$ cat src/rtl/fir_pkg.sv
// -----------------------------------------------------------------------------
// fir_pkg
// Shared definitions for the time-multiplexed FIR tap scheduler:
//   - fir_state_e   : sequencer states (IDLE waits for a sample, MAC walks taps)
//   - acc_w()       : accumulator/output width for a given sample width and
//                     tap count (sized so the full tap sum cannot overflow)
//   - FIR_CNT_W_DEF : default width of the optional drop counter
// -----------------------------------------------------------------------------
package fir_pkg;

    typedef enum logic [0:0] {
        FIR_IDLE = 1'b0,
        FIR_MAC  = 1'b1
    } fir_state_e;

    localparam int FIR_CNT_W_DEF = 16;

    // Product of two n-bit values is 2n bits; summing taps of them needs
    // clog2(taps) extra bits of headroom.
    function automatic int acc_w(input int n, input int taps);
        return (2 * n) + $clog2(taps);
    endfunction

endpackage : fir_pkg

$ cat src/rtl/fir_coef_bank.sv
// -----------------------------------------------------------------------------
// fir_coef_bank
// TAPS x N coefficient register file with one write port and one
// combinational read port. Clears to zero on synchronous active-low reset.
// A write and a read of the same index on one edge returns the old value,
// because the read is taken from the register contents before the edge.
//
// Ports:
//   i_clk     in   clock, rising edge
//   i_rst_n   in   synchronous active-low reset
//   i_we      in   write strobe
//   i_addr    in   write index
//   i_data    in   write value
//   i_raddr   in   read index (tap sequencer)
//   o_rdata   out  coefficient at i_raddr
// -----------------------------------------------------------------------------
module fir_coef_bank
    import fir_pkg::*;
#(
    parameter int N    = 16,
    parameter int TAPS = 8
) (
    input  logic                    i_clk,
    input  logic                    i_rst_n,
    input  logic                    i_we,
    input  logic [$clog2(TAPS)-1:0] i_addr,
    input  logic [N-1:0]            i_data,
    input  logic [$clog2(TAPS)-1:0] i_raddr,
    output logic [N-1:0]            o_rdata
);

    localparam int AW = $clog2(TAPS);

    logic [N-1:0] r_coef [TAPS];

    // Coefficient storage: reset to zero, otherwise load the addressed entry.
    always_ff @(posedge i_clk) begin
        if (!i_rst_n) begin
            for (int k = 0; k < TAPS; k++) begin
                r_coef[k] <= {N{1'b0}};
            end
        end else begin
            for (int k = 0; k < TAPS; k++) begin
                if (i_we && (i_addr == AW'(k))) begin
                    r_coef[k] <= i_data;
                end
            end
        end
    end

    assign o_rdata = r_coef[i_raddr];

endmodule : fir_coef_bank

$ cat src/rtl/fir_tap_scheduler.sv
// -----------------------------------------------------------------------------
// fir_tap_scheduler
// Time-multiplexed FIR: one output per accepted sample, produced by walking a
// single multiply-accumulate over the TAPS delay-line entries. x[0] is the
// newest sample and is weighted by c[0].
//
// Optional build macro: FIR_TAP_SCHED_DROP_CNT_EN adds DROP_CNT, a saturating
// count of samples offered (EN=1, R_IN=1) while a pass was in progress.
//
// Ports:
//   CLK        in   clock, rising edge
//   RST_N      in   synchronous active-low reset
//   EN         in   global enable; low freezes sequencing
//   R_IN       in   input sample valid (only honoured while idle)
//   D_IN       in   input sample, N bits unsigned
//   BUSY       out  high while a MAC pass is running
//   COEF_WE    in   coefficient write strobe (independent of EN/state)
//   COEF_ADDR  in   coefficient index
//   COEF_DATA  in   coefficient value, N bits unsigned
//   R_OUT      out  one-cycle result valid pulse
//   D_OUT      out  filter result, held until the next result
//   DROP_CNT   out  (macro only) dropped-sample counter
//
// Latency: accept at edge t0 -> R_OUT/D_OUT valid after edge t0+TAPS with EN
// held high; a new sample can be accepted in the R_OUT cycle.
// -----------------------------------------------------------------------------
module fir_tap_scheduler
    import fir_pkg::*;
#(
    parameter int N    = 16,
    parameter int TAPS = 8
`ifdef FIR_TAP_SCHED_DROP_CNT_EN
    ,
    parameter int CNT_W = FIR_CNT_W_DEF
`endif
) (
    input  logic                        CLK,
    input  logic                        RST_N,
    input  logic                        EN,
    input  logic                        R_IN,
    input  logic [N-1:0]                D_IN,
    output logic                        BUSY,
    input  logic                        COEF_WE,
    input  logic [$clog2(TAPS)-1:0]     COEF_ADDR,
    input  logic [N-1:0]                COEF_DATA,
    output logic                        R_OUT,
    output logic [acc_w(N, TAPS)-1:0]   D_OUT
`ifdef FIR_TAP_SCHED_DROP_CNT_EN
    ,
    output logic [CNT_W-1:0]            DROP_CNT
`endif
);

    localparam int ACC_W = acc_w(N, TAPS);
    localparam int AW    = $clog2(TAPS);

    localparam logic [0:0] S_IDLE = FIR_IDLE;
    localparam logic [0:0] S_MAC  = FIR_MAC;

    localparam logic [AW-1:0] IDX_LAST = AW'(TAPS - 1);
    localparam logic [AW-1:0] IDX_ONE  = AW'(1);

    logic [0:0]       r_state;
    logic [AW-1:0]    r_idx;
    logic [ACC_W-1:0] r_acc;
    logic [ACC_W-1:0] r_dout;
    logic             r_rout;
    logic [N-1:0]     r_x [TAPS];

    logic [N-1:0]     w_coef;
    logic [2*N-1:0]   w_prod;
    logic [ACC_W-1:0] w_sum;
    logic             w_busy;

    fir_coef_bank #(
        .N    (N),
        .TAPS (TAPS)
    ) u_coef_bank (
        .i_clk   (CLK),
        .i_rst_n (RST_N),
        .i_we    (COEF_WE),
        .i_addr  (COEF_ADDR),
        .i_data  (COEF_DATA),
        .i_raddr (r_idx),
        .o_rdata (w_coef)
    );

    // Operands widened before the multiply so the full 2N-bit product is kept.
    assign w_prod = {{N{1'b0}}, r_x[r_idx]} * {{N{1'b0}}, w_coef};
    assign w_sum  = r_acc + {{AW{1'b0}}, w_prod};
    assign w_busy = (r_state == S_MAC);

    // Sequencer, delay line and accumulator. R_OUT defaults low every edge so
    // it stays a single pulse even when EN drops right after a result.
    always_ff @(posedge CLK) begin
        if (!RST_N) begin
            r_state <= S_IDLE;
            r_idx   <= {AW{1'b0}};
            r_acc   <= {ACC_W{1'b0}};
            r_dout  <= {ACC_W{1'b0}};
            r_rout  <= 1'b0;
            for (int k = 0; k < TAPS; k++) begin
                r_x[k] <= {N{1'b0}};
            end
        end else begin
            r_rout <= 1'b0;
            if (EN) begin
                case (r_state)
                    S_IDLE: begin
                        if (R_IN) begin
                            for (int k = TAPS - 1; k > 0; k--) begin
                                r_x[k] <= r_x[k-1];
                            end
                            r_x[0]  <= D_IN;
                            r_acc   <= {ACC_W{1'b0}};
                            r_idx   <= {AW{1'b0}};
                            r_state <= S_MAC;
                        end
                    end
                    S_MAC: begin
                        r_acc <= w_sum;
                        if (r_idx == IDX_LAST) begin
                            r_dout  <= w_sum;
                            r_rout  <= 1'b1;
                            r_idx   <= {AW{1'b0}};
                            r_state <= S_IDLE;
                        end else begin
                            r_idx <= r_idx + IDX_ONE;
                        end
                    end
                    default: begin
                        r_idx   <= {AW{1'b0}};
                        r_state <= S_IDLE;
                    end
                endcase
            end
        end
    end

    assign BUSY  = w_busy;
    assign R_OUT = r_rout;
    assign D_OUT = r_dout;

`ifdef FIR_TAP_SCHED_DROP_CNT_EN
    logic [CNT_W-1:0] r_drop;

    // Count samples offered while a pass is running; holds at all-ones.
    always_ff @(posedge CLK) begin
        if (!RST_N) begin
            r_drop <= {CNT_W{1'b0}};
        end else if (EN && R_IN && w_busy && (r_drop != {CNT_W{1'b1}})) begin
            r_drop <= r_drop + {{(CNT_W-1){1'b0}}, 1'b1};
        end
    end

    assign DROP_CNT = r_drop;
`endif

endmodule : fir_tap_scheduler
$ cat config.mk
export PLATFORM = ihp-sg13g2
export DESIGN_NAME = fir_tap_scheduler
export DESIGN_NICKNAME = d
export VERILOG_FILES = /design/src/rtl/fir_pkg.sv /design/src/rtl/fir_coef_bank.sv /design/src/rtl/fir_tap_scheduler.sv
export SDC_FILE = /design/constraint.sdc
export NUM_CORES = 1
export LEC_CHECK = 0
export BUFFER_PORTS_ARGS = -buffer_cell sg13g2_buf_4
export CAP_MARGIN = 5
export CORE_ASPECT_RATIO = 1.1
export CORE_UTILIZATION = 25
export DETAILED_ROUTE_END_ITERATION = 16
export SLEW_MARGIN = 20
export SYNTH_ARGS = -nofsm -noshare
export SYNTH_HDL_FRONTEND = slang
export SYNTH_SLANG_ARGS = --single-unit
$ cat constraint.sdc
create_clock -name CLK -period 5.85 [get_ports CLK]
set_clock_uncertainty 0.05 [all_clocks]
set_input_delay 1.4625 -clock CLK [delete_from_list [all_inputs] [get_ports CLK]]
set_output_delay 1.4625 -clock CLK [all_outputs]
set_load 0.1 [all_outputs]
==> results of run 1 <==
cells in the mapped netlist, types with 65 or more instances:
| cell | count | area [sq um] |
|---|---|---|
| buf_1 | 247 | 1790 |
| nor3_1 | 65 | 590 |
| inv_1 | 197 | 1070 |
| nand2_1 | 672 | 4880 |
| xnor2_1 | 374 | 5430 |
| xor2_1 | 130 | 1890 |
| and2_1 | 84 | 762 |
| dfrbpq_1 | 334 | 16400 |
| o21ai_1 | 315 | 2860 |
| a22oi_1 | 214 | 2320 |
| a21o_1 | 92 | 1170 |
| a21oi_1 | 207 | 1880 |
| nor2_1 | 255 | 1850 |
worst max-delay path by stage:
| stage | from | end | slack, ns |
|---|---|---|---|
| final | flop | D_OUT[34]$_SDFFE_PN0P_ | 0.45 |
| after global routing | flop | D_OUT[29]$_SDFFE_PN0P_ | -0.02 |
| after CTS | flop | D_OUT[34]$_SDFFE_PN0P_ | 0.26 |
| after detailed placement | flop | D_OUT[34]$_SDFFE_PN0P_ | 0.25 |
| after global placement | flop | D_OUT[34]$_SDFFE_PN0P_ | 0.31 |
| after floorplan | flop | D_OUT[34]$_SDFFE_PN0P_ | 1.57 |
state kept, by name, summed over array words and instances, names as in the netlist, named ones only:
signal,cells
r_idx,3
r_acc,35
D_OUT,35
r_x,128
u_coef_bank.r_coef,128
BUSY,1
R_OUT,1
cell families (layout without fill, tap and decap cells):
kind of cell | Yosys count | in the layout
simple gates | 1364 | 1364
compound gates | 853 | 853
buf+inv | 555 | 613
xor+xnor | 504 | 504
flops | 334 | 334
mux | 129 | 129
other cells | 1 | 334
critical path, delay by kind of cell (launching register included):
| family | cells | cell delay [ns] |
|---|---|---|
| xor gates and xnor gates | 3 | 0.58 |
| muxes | 2 | 0.49 |
| and+or+nand+nor | 10 | 1.39 |
| buffers and inverters | 5 | 0.86 |
| AOI/OAI and AO/OA | 11 | 1.60 |
| DFF | 1 | 0.32 |
what timing repair did:
| action | 4_1_cts | 5_1_grt |
|---|---|---|
| setup buffers | 0 | 2 |
| hold endpoints to repair | 0 | 0 |
| endpoints found under the setup margin | 0 | 19 |
| gates resized for setup | 0 | 4 |
metal layers:
metal	up-vias	track usage	wire length [um]
Metal1	13300	-	-
Metal3	692	0.0827	42100
Metal5	-	0	71
Metal4	6	0.00250	5300
Metal2	11500	0.147	59100
area by class of cell:
class | instances | area [sq um] | share of cell area
inverters | 197 | 1070 | 0.0190
repair buffers | 358 | 3260 | 0.0579
clock buffers | 57 | 2590 | 0.0459
clock inverters | 1 | 7.26 | 0.000129
multi-input cells | 2850 | 30600 | 0.543
flip-flops and latches | 334 | 16400 | 0.291
tie cells | 334 | 2420 | 0.0431
power breakdown:
group | switching [mW] | internal (mW) | total, mW
clock | 0.719 | 1.42 | 2.14
sequential | 0.0143 | 3.13 | 3.14
combinational | 0.196 | 0.0921 | 0.288
total | 0.929 | 4.64 | 5.58
==> impl_metrics.tcl, run 1 <==
set metrics [dict create \
    synth_cells 3740 \
    numCtsBuffers 51 \
    via_per_inst 6.17 \
    power_density_nw_per_um2 99.0 \
    synth_compound_gate_area_share 0.167 \
    hp-start "u_coef_bank.r_coef[0][9]$_SDFFCE_PN0P_" \
    critPathRequiredTime_ns 5.98 \
    overflow 0 \
    num_rows 125 \
    post-route-util 0.276 \
    die-width_um 467 \
    reg2regPathDepth 31 \
    cts_hold_buf 0 \
    final_cells 4131 \
    ir_drop_mv 2.64 \
    max_stage_delay_ns 0.35 \
    drv_fanout 0 \
    fin_ws_ns 0.449 \
    slew_headroom 0.652 \
    io_pins 77 \
    syn_to_final_growth_pct 9.77 \
    min_to "u_coef_bank.r_coef[0][9]$_SDFFCE_PN0P_" \
    crit_fanout 8 \
    antenna_left 0 \
    crit_top_cell "a221oi_1" \
    yosys_warnings 1 \
    dr_total_vias 25500 \
    outcome "finished clean" \
    synth-seq-area-share 0.319 \
    period_needed_ns 5.40 \
    wl_per_cell_um 25.8 \
    path_class "reg2reg" \
    layout_common_cells "nand2_1 (672), xnor2_1 (374), dfrbpq_1 (334), tiehi (334), o21ai_1 (315)" \
    fmax_ghz 0.185 \
    ys_types 39 \
    drt_wl_total_um 107000 \
    h-tree-depth 3 \
    synthMuxAreaShare 0.0706 \
    n_fill_cell 13900 \
    finalPower_mw 5.58 \
    min_path_type "reg2reg" \
    clk_pin_slew_worst_paths_ns 0.03 \
    initial_utilization 0.252 \
    num-nets-final 4166 \
    fin_crit_sh 0.923 \
    final_area_sq_um 56300 \
    syn_area_sq_um 51300 \
    cts_tree "done" \
    clk_latency_ns 0.29 \
    grt_max_degree 9 \
    power_leakage_nw 9430 \
    final_common_cell "nand2_1" \
    portBuffers 76 \
    cts_root_buffer "buf_16" \
    syn_area_per_cell_sq_um 13.7 \
    setup_violations 0 \
    pre_cts_slack_ns 0.250 \
    grt_pass1_vias 24600 \
    dr.first_iter.drc_count 1607 \
    grt.total_usage 0.0567 \
    worst_ep_arrival_time_ns 5.53 \
    tightestPinTransition_ns 0.872 \
    reg2reg_slack_ns 0.45 \
    endpoint_kind "flop" \
    grt_pass1_wl_um 164000 \
    cp_slowest_cell "a221oi_1" \
    taps 0 \
    antennaDiodeCount 0 \
    timing.rr.end "D_OUT[34]$_SDFFE_PN0P_" \
    antenna_found_initial 2 \
    synth_xor_area_frac 0.143 \
    place_hpwl_um 87100 \
    hold_slack_ns 0.243 \
    gp_congestion 0.488 \
    critPathLaunchType "flop" \
    drv_slew 0 \
    die_h_um 510 \
    first_pass_iters 7 \
    clock-sinks 334 \
    synth-simple-area-share 0.216 \
    synth_comb_area_leader "simple AND/OR/NAND/NOR gates" \
    dp.cells 4071 \
    place_area_sq_um 53700 \
    ys_seq_elements 334 \
    cts_max_path_buffers 3 \
    grt_setup_unrepaired "true" \
    die_area_sq_um 238000 \
    min_path_cells 2 \
    core_region_area_sq_um 204000 \
    setup-tns-final_ns 0 \
    synth_flop_cell "dfrbpq_1" \
    max_cap_violations 0 \
    hold_viol_final 0 \
    final_layout_size_suffix_gt1_frac 0.0421 \
    drc 0 \
]
Power figures use the tool's default switching activity.
==> run 2: changes to the inputs <==
- ABC_AREA: unset -> 1
==> impl_metrics.tcl, run 2 <==
set metrics [dict create \
    synth_cells 4024 \
    drv_slew 0 \
    h-tree-depth 3 \
    drv_fanout 0 \
    dr_total_vias 24700 \
    die_h_um 505 \
    taps 0 \
    syn_area_per_cell_sq_um 12.4 \
    grt_use_metal3 0.0871 \
    hold_viol_final 0 \
    io_pins 77 \
    setup_violations 0 \
    final_cells 4522 \
    drc 0 \
    max_cap_violations 0 \
    cts_max_path_buffers 3 \
    pre_cts_slack_ns 0.334 \
    min_path_type "reg2reg" \
    synth-seq-area-share 0.327 \
    yosysMostFrequentCell "nand2_1" \
    syn_area_sq_um 50100 \
    gp_congestion 0.462 \
    endpoint_kind "flop" \
    grt_max_degree 9 \
    setup-tns-final_ns 0 \
    power_leakage_nw 9120 \
    fin_ws_ns 0.578 \
    ir_drop_mv 3.33 \
    wl_per_cell_um 22.2 \
    grtUsagemetal4 0.000141 \
    core_region_area_sq_um 198000 \
    fmax_ghz 0.190 \
    dp.cells 4451 \
    ys_types 33 \
    drt_wl_total_um 100000 \
    netlist.top_cell.by_area "dfrbpq_1" \
    pwr-share-seq 0.561 \
    tightestPinTransition_ns 0.584 \
    place_area_sq_um 52300 \
    max_stage_delay_ns 0.39 \
    period_needed_ns 5.27 \
    ys_seq_elements 334 \
    critPathLaunchType "flop" \
    synth_compound_gate_area_share 0.137 \
    synthMuxAreaShare 0 \
    cp_slowest_cell "o21ai_1" \
    switchingPower_mw 0.965 \
    critical_path_buf_inv_count 5 \
    reg_top3 "r_x (128), u_coef_bank.r_coef (128)" \
    antenna_found_initial 0 \
    grt_pass1_wl_um 157000 \
    num_rows 123 \
    initial_utilization 0.253 \
    synthTopCellsByArea "dfrbpq_1 (33%), nand2_1 (14%), o21ai_1 (7.8%)" \
    synth_xor_area_frac 0.124 \
    antennaDiodeCount 0 \
    grt_setup_unrepaired "false" \
    final_common_cell "nand2_1" \
    die-width_um 462 \
    fin_crit_sh 0.901 \
    outcome "finished clean" \
    critPathRequiredTime_ns 5.95 \
    via_per_inst 5.46 \
    final_area_sq_um 55100 \
    final_layout_size_suffix_gt1_frac 0.0708 \
    synth_top_area_frac 0.327 \
    clk_latency_ns 0.30 \
    power_density_nw_per_um2 102 \
    synth-simple-area-share 0.300 \
    synth_comb_area_leader "simple AND/OR/NAND/NOR gates" \
    reg2reg_slack_ns 0.58 \
    portBuffers 76 \
    syn_to_final_growth_pct 9.90 \
    busiest_layer "Metal2" \
    clock-sinks 334 \
    num-nets-final 4557 \
    die_area_sq_um 233000 \
    clk_pin_slew_worst_paths_ns 0.02 \
    grt_pass1_vias 24600 \
    cpLargestDelayFamily "simple AND/OR/NAND/NOR gates" \
    intPower_mw 4.65 \
    worst_ep_arrival_time_ns 5.37 \
    crit_fanout 8 \
    overflow 0 \
    first_pass_iters 4 \
    swShare 0.172 \
    combPwrFrac 0.056 \
    antenna_left 0 \
    crit_top_cell "nand2_2" \
    slew_headroom 0.767 \
    dr.first_iter.drc_count 1022 \
    path_class "reg2reg" \
    yosys_warnings 1 \
    place_hpwl_um 83000 \
    cts_root_buffer "buf_16" \
    numCtsBuffers 51 \
    synth_flop_cell "dfrbpq_1" \
    grt.total_usage 0.0545 \
    layout_common_cells "nand2_1 (986), o21ai_1 (432), inv_1 (427)" \
    synth_common_cells "nand2_1 (990), o21ai_1 (432), inv_1 (427)" \
    grt_use_metal2 0.135 \
    cts_tree "done" \
    pwr-share-clk 0.382 \
]
run 2: cell types whose count changed in the layout (fill, tap and decap cells not counted), moves of 48 or more:
cell      previous run  this run
nand2_1            672       986
inv_1              197       427
a22oi_1            214        18
nand3_1             64       246
xnor2_1            374       195
o21ai_1            315       432
xor2_1             130       234
nand2_2              3        97
mux2_1              64         0
mux4_1              64         0
nand2b_1            46       103
nor3_1              65         8
buf_1              255       207
run 2: what timing repair did:
item                                   CTS  global route
hold buffers                             0             0
setup endpoints to repair                0            15
resized for setup                        0            21
setup buffers                            0            13
endpoints found under the hold margin    0             0
run 2: power groups by stage:
stage	clock (mW)	combinational (mW)	sequential [mW]
floorplan	0	0.232	3.18
global route	2.26	0.358	3.16
finish	2.15	0.316	3.16
detailed placement	0	0.312	3.18
global placement	0	0.308	3.18
CTS	2.18	0.313	3.16
run 2: path summary, 6_finish.rpt:
check,startpoint,end,depth (start not counted)
worst max register to register,flop,r_acc[34]$_SDFFE_PN0P_,45
worst min register to register,u_coef_bank.r_coef[0][3]$_SDFFCE_PN0P_,u_coef_bank.r_coef[0][3]$_SDFFCE_PN0P_,2
worst max-delay path,flop,r_acc[34]$_SDFFE_PN0P_,45
worst min-delay path,u_coef_bank.r_coef[0][3]$_SDFFCE_PN0P_,u_coef_bank.r_coef[0][3]$_SDFFCE_PN0P_,2
run 2: logic make-up (layout without fill, tap and decap cells):
logic type	count (synthesis)	count (layout)
buffers and inverters	660	825
flip-flops	334	334
AND/OR/NAND/NOR	1877	1877
XOR/XNOR	429	429
AO/OA/AOI/OAI	723	723
other	1	334
run 2: tightest hold or removal path: stages (launching register included):
cell and delay (ns):
dfrbpq_1 0.17, nand2_1 0.04, o21ai_1 0.04
run 2: final cells by class:
type	instances	area, sq um
clock buffers	57	2590
clock inverters	1	7.26
fillers	13800	143000
inverters	454	2620
multi-input cells	3029	28100
flip-flops and latches	334	16400
tie cells	334	2420
repair buffers	313	2920
run 2: per-stage QoR:
step / utilization / power, mW / hold slack [ns]
5_1_grt: 0.278 / 5.78 / 0.235
2_1_floorplan: - / 3.41 / 0.216
3_3_place_gp: 0.264 / 3.49 / 0.226
6_report: 0.278 / 5.63 / 0.237
4_1_cts: 0.277 / 5.65 / 0.237
3_5_place_dp: 0.264 / 3.50 / 0.231
run 2: metal layers:
metal / vias up / wire (um)
Metal1: 13500 / -
Metal2: 10800 / 55200
Metal3: 371 / 43000
Metal4: 0 / 2260
Metal5: - / 0
==> run 3: changes to the inputs <==
- CTS_CLUSTER_DIAMETER: unset -> 120
- MAX_ROUTING_LAYER: unset -> Metal4
- TNS_END_PERCENT: unset -> 50
==> impl_metrics.tcl, run 3 (synthesis results as in run 2) <==
set metrics [dict create \
    outcome "finished clean" \
    portBuffers 76 \
    drv_fanout 0 \
    taps 0 \
    fin_crit_sh 0.895 \
    grt_pass1_vias 24700 \
    die-width_um 462 \
    core_region_area_sq_um 198000 \
    overflow 0 \
    die_area_sq_um 233000 \
    clock-sinks 334 \
    cts_max_path_buffers 3 \
    grt_max_degree 9 \
    final_common_cell "nand2_1" \
    final_layout_size_suffix_gt1_frac 0.0720 \
    pre_cts_slack_ns 0.334 \
    power_leakage_nw 9110 \
    clk_pin_slew_worst_paths_ns 0.02 \
    worst_ep_arrival_time_ns 5.34 \
    syn_to_final_growth_pct 10.0 \
    cp_slowest_cell "o21ai_1" \
    place_hpwl_um 83000 \
    endpoint_kind "flop" \
    grt_use_metal2 0.135 \
    initial_utilization 0.253 \
    cts_tree "done" \
    power_density_nw_per_um2 103 \
    cts_hold_buf 0 \
    num-nets-final 4559 \
    first_pass_iters 7 \
    path_class "reg2reg" \
    crit_top_cell "nand2_2" \
    dr_total_vias 24900 \
    grt_use_metal3 0.0877 \
    drt_wl_total_um 101000 \
    clk_latency_ns 0.30 \
    grt.total_usage 0.0754 \
    via_per_inst 5.49 \
    fin_ws_ns 0.613 \
    max_cap_violations 0 \
    busiest_layer "Metal2" \
    drv_slew 0 \
    numCtsBuffers 53 \
    reg_top3 "r_x (128), u_coef_bank.r_coef (128)" \
    layout_common_cells "nand2_1 (985), o21ai_1 (432), inv_1 (428)" \
    antenna_left 0 \
    die_h_um 505 \
    gp_congestion 0.568 \
    cts_root_buffer "buf_16" \
    tightestPinTransition_ns 0.607 \
    max_stage_delay_ns 0.38 \
    antennaDiodeCount 0 \
    crit_fanout 8 \
    ir_drop_mv 6.78 \
    antenna_found_initial 0 \
    io_pins 77 \
    hold_viol_final 0 \
    drc 0 \
    wl_per_cell_um 22.3 \
    critPathRequiredTime_ns 5.96 \
    min_path_type "reg2reg" \
    grt_pass1_wl_um 158000 \
    num_rows 123 \
    fmax_ghz 0.191 \
    grt_setup_unrepaired "false" \
    setup-tns-final_ns 0 \
    grtUsagemetal4 0.000672 \
    period_needed_ns 5.24 \
    h-tree-depth 3 \
    slew_headroom 0.758 \
    critPathLaunchType "flop" \
    dr.first_iter.drc_count 939 \
    setup_violations 0 \
]
[run 3: cell types whose count changed in the layout (fill, tap and decap cells not counted), sizes merged]
cell	change
inv	+4
buf	+1
[run 3: power breakdown]
part	internal (mW)	total, mW	switching, mW
Combinational	0.0902	0.316	0.225
Sequential	3.15	3.16	0.0133
Clock	1.43	2.18	0.738
Total	4.67	5.66	0.977
[run 3: final cells by class]
type	count	area [sq um]
fillers	13800	143000
multi-input cells	3029	28100
flip-flops and latches	334	16400
repair buffers	313	2920
inverters	454	2620
clock buffers	58	2610
tie cells	334	2420
clock inverters	5	45.4
[run 3: timing repair]
item | 4_1_cts | 5_1_grt
resized for setup | 0 | 23
setup endpoints to repair | 0 | 15
setup buffers | 0 | 13
[run 3: metrics by stage]
stage	total power, mW	util	hold slack [ns]	cells	cell area (sq um)
global route	5.81	0.278	0.245	4527	55100
floorplan	3.41	-	0.216	4357	52500
CTS	5.68	0.277	0.237	4514	54900
finish	5.66	0.278	0.236	4527	55100
detailed placement	3.50	0.264	0.231	4451	52300
global placement	3.49	0.264	0.226	4451	52300
[run 3: critical path: cells and delay by family, from the launching register on]
family          cells  cell delay (ns)
compound gates      5             0.77
buf+inv             5             0.83
simple gates       25             1.61
flops               1             0.25
xor+xnor           10             1.58
[run 3: routing by layer]
metal	routed length, um	part of all wire
Metal2	54800	0.54
Metal3	43300	0.43
Metal4	2790	0.028
Metal5	0	0
[run 3: worst paths after layout]
path | startpoint | endpoint | slack (ns) | depth (start not counted)
worst max-delay path | flop | r_acc[34]$_SDFFE_PN0P_ | 0.61 | 45
worst min-delay path | r_x[1][14]$_SDFFCE_PN0P_ | r_x[1][14]$_SDFFCE_PN0P_ | 0.24 | 2
worst max register to register | flop | r_acc[34]$_SDFFE_PN0P_ | 0.61 | 45
worst min register to register | r_x[1][14]$_SDFFCE_PN0P_ | r_x[1][14]$_SDFFCE_PN0P_ | 0.24 | 2
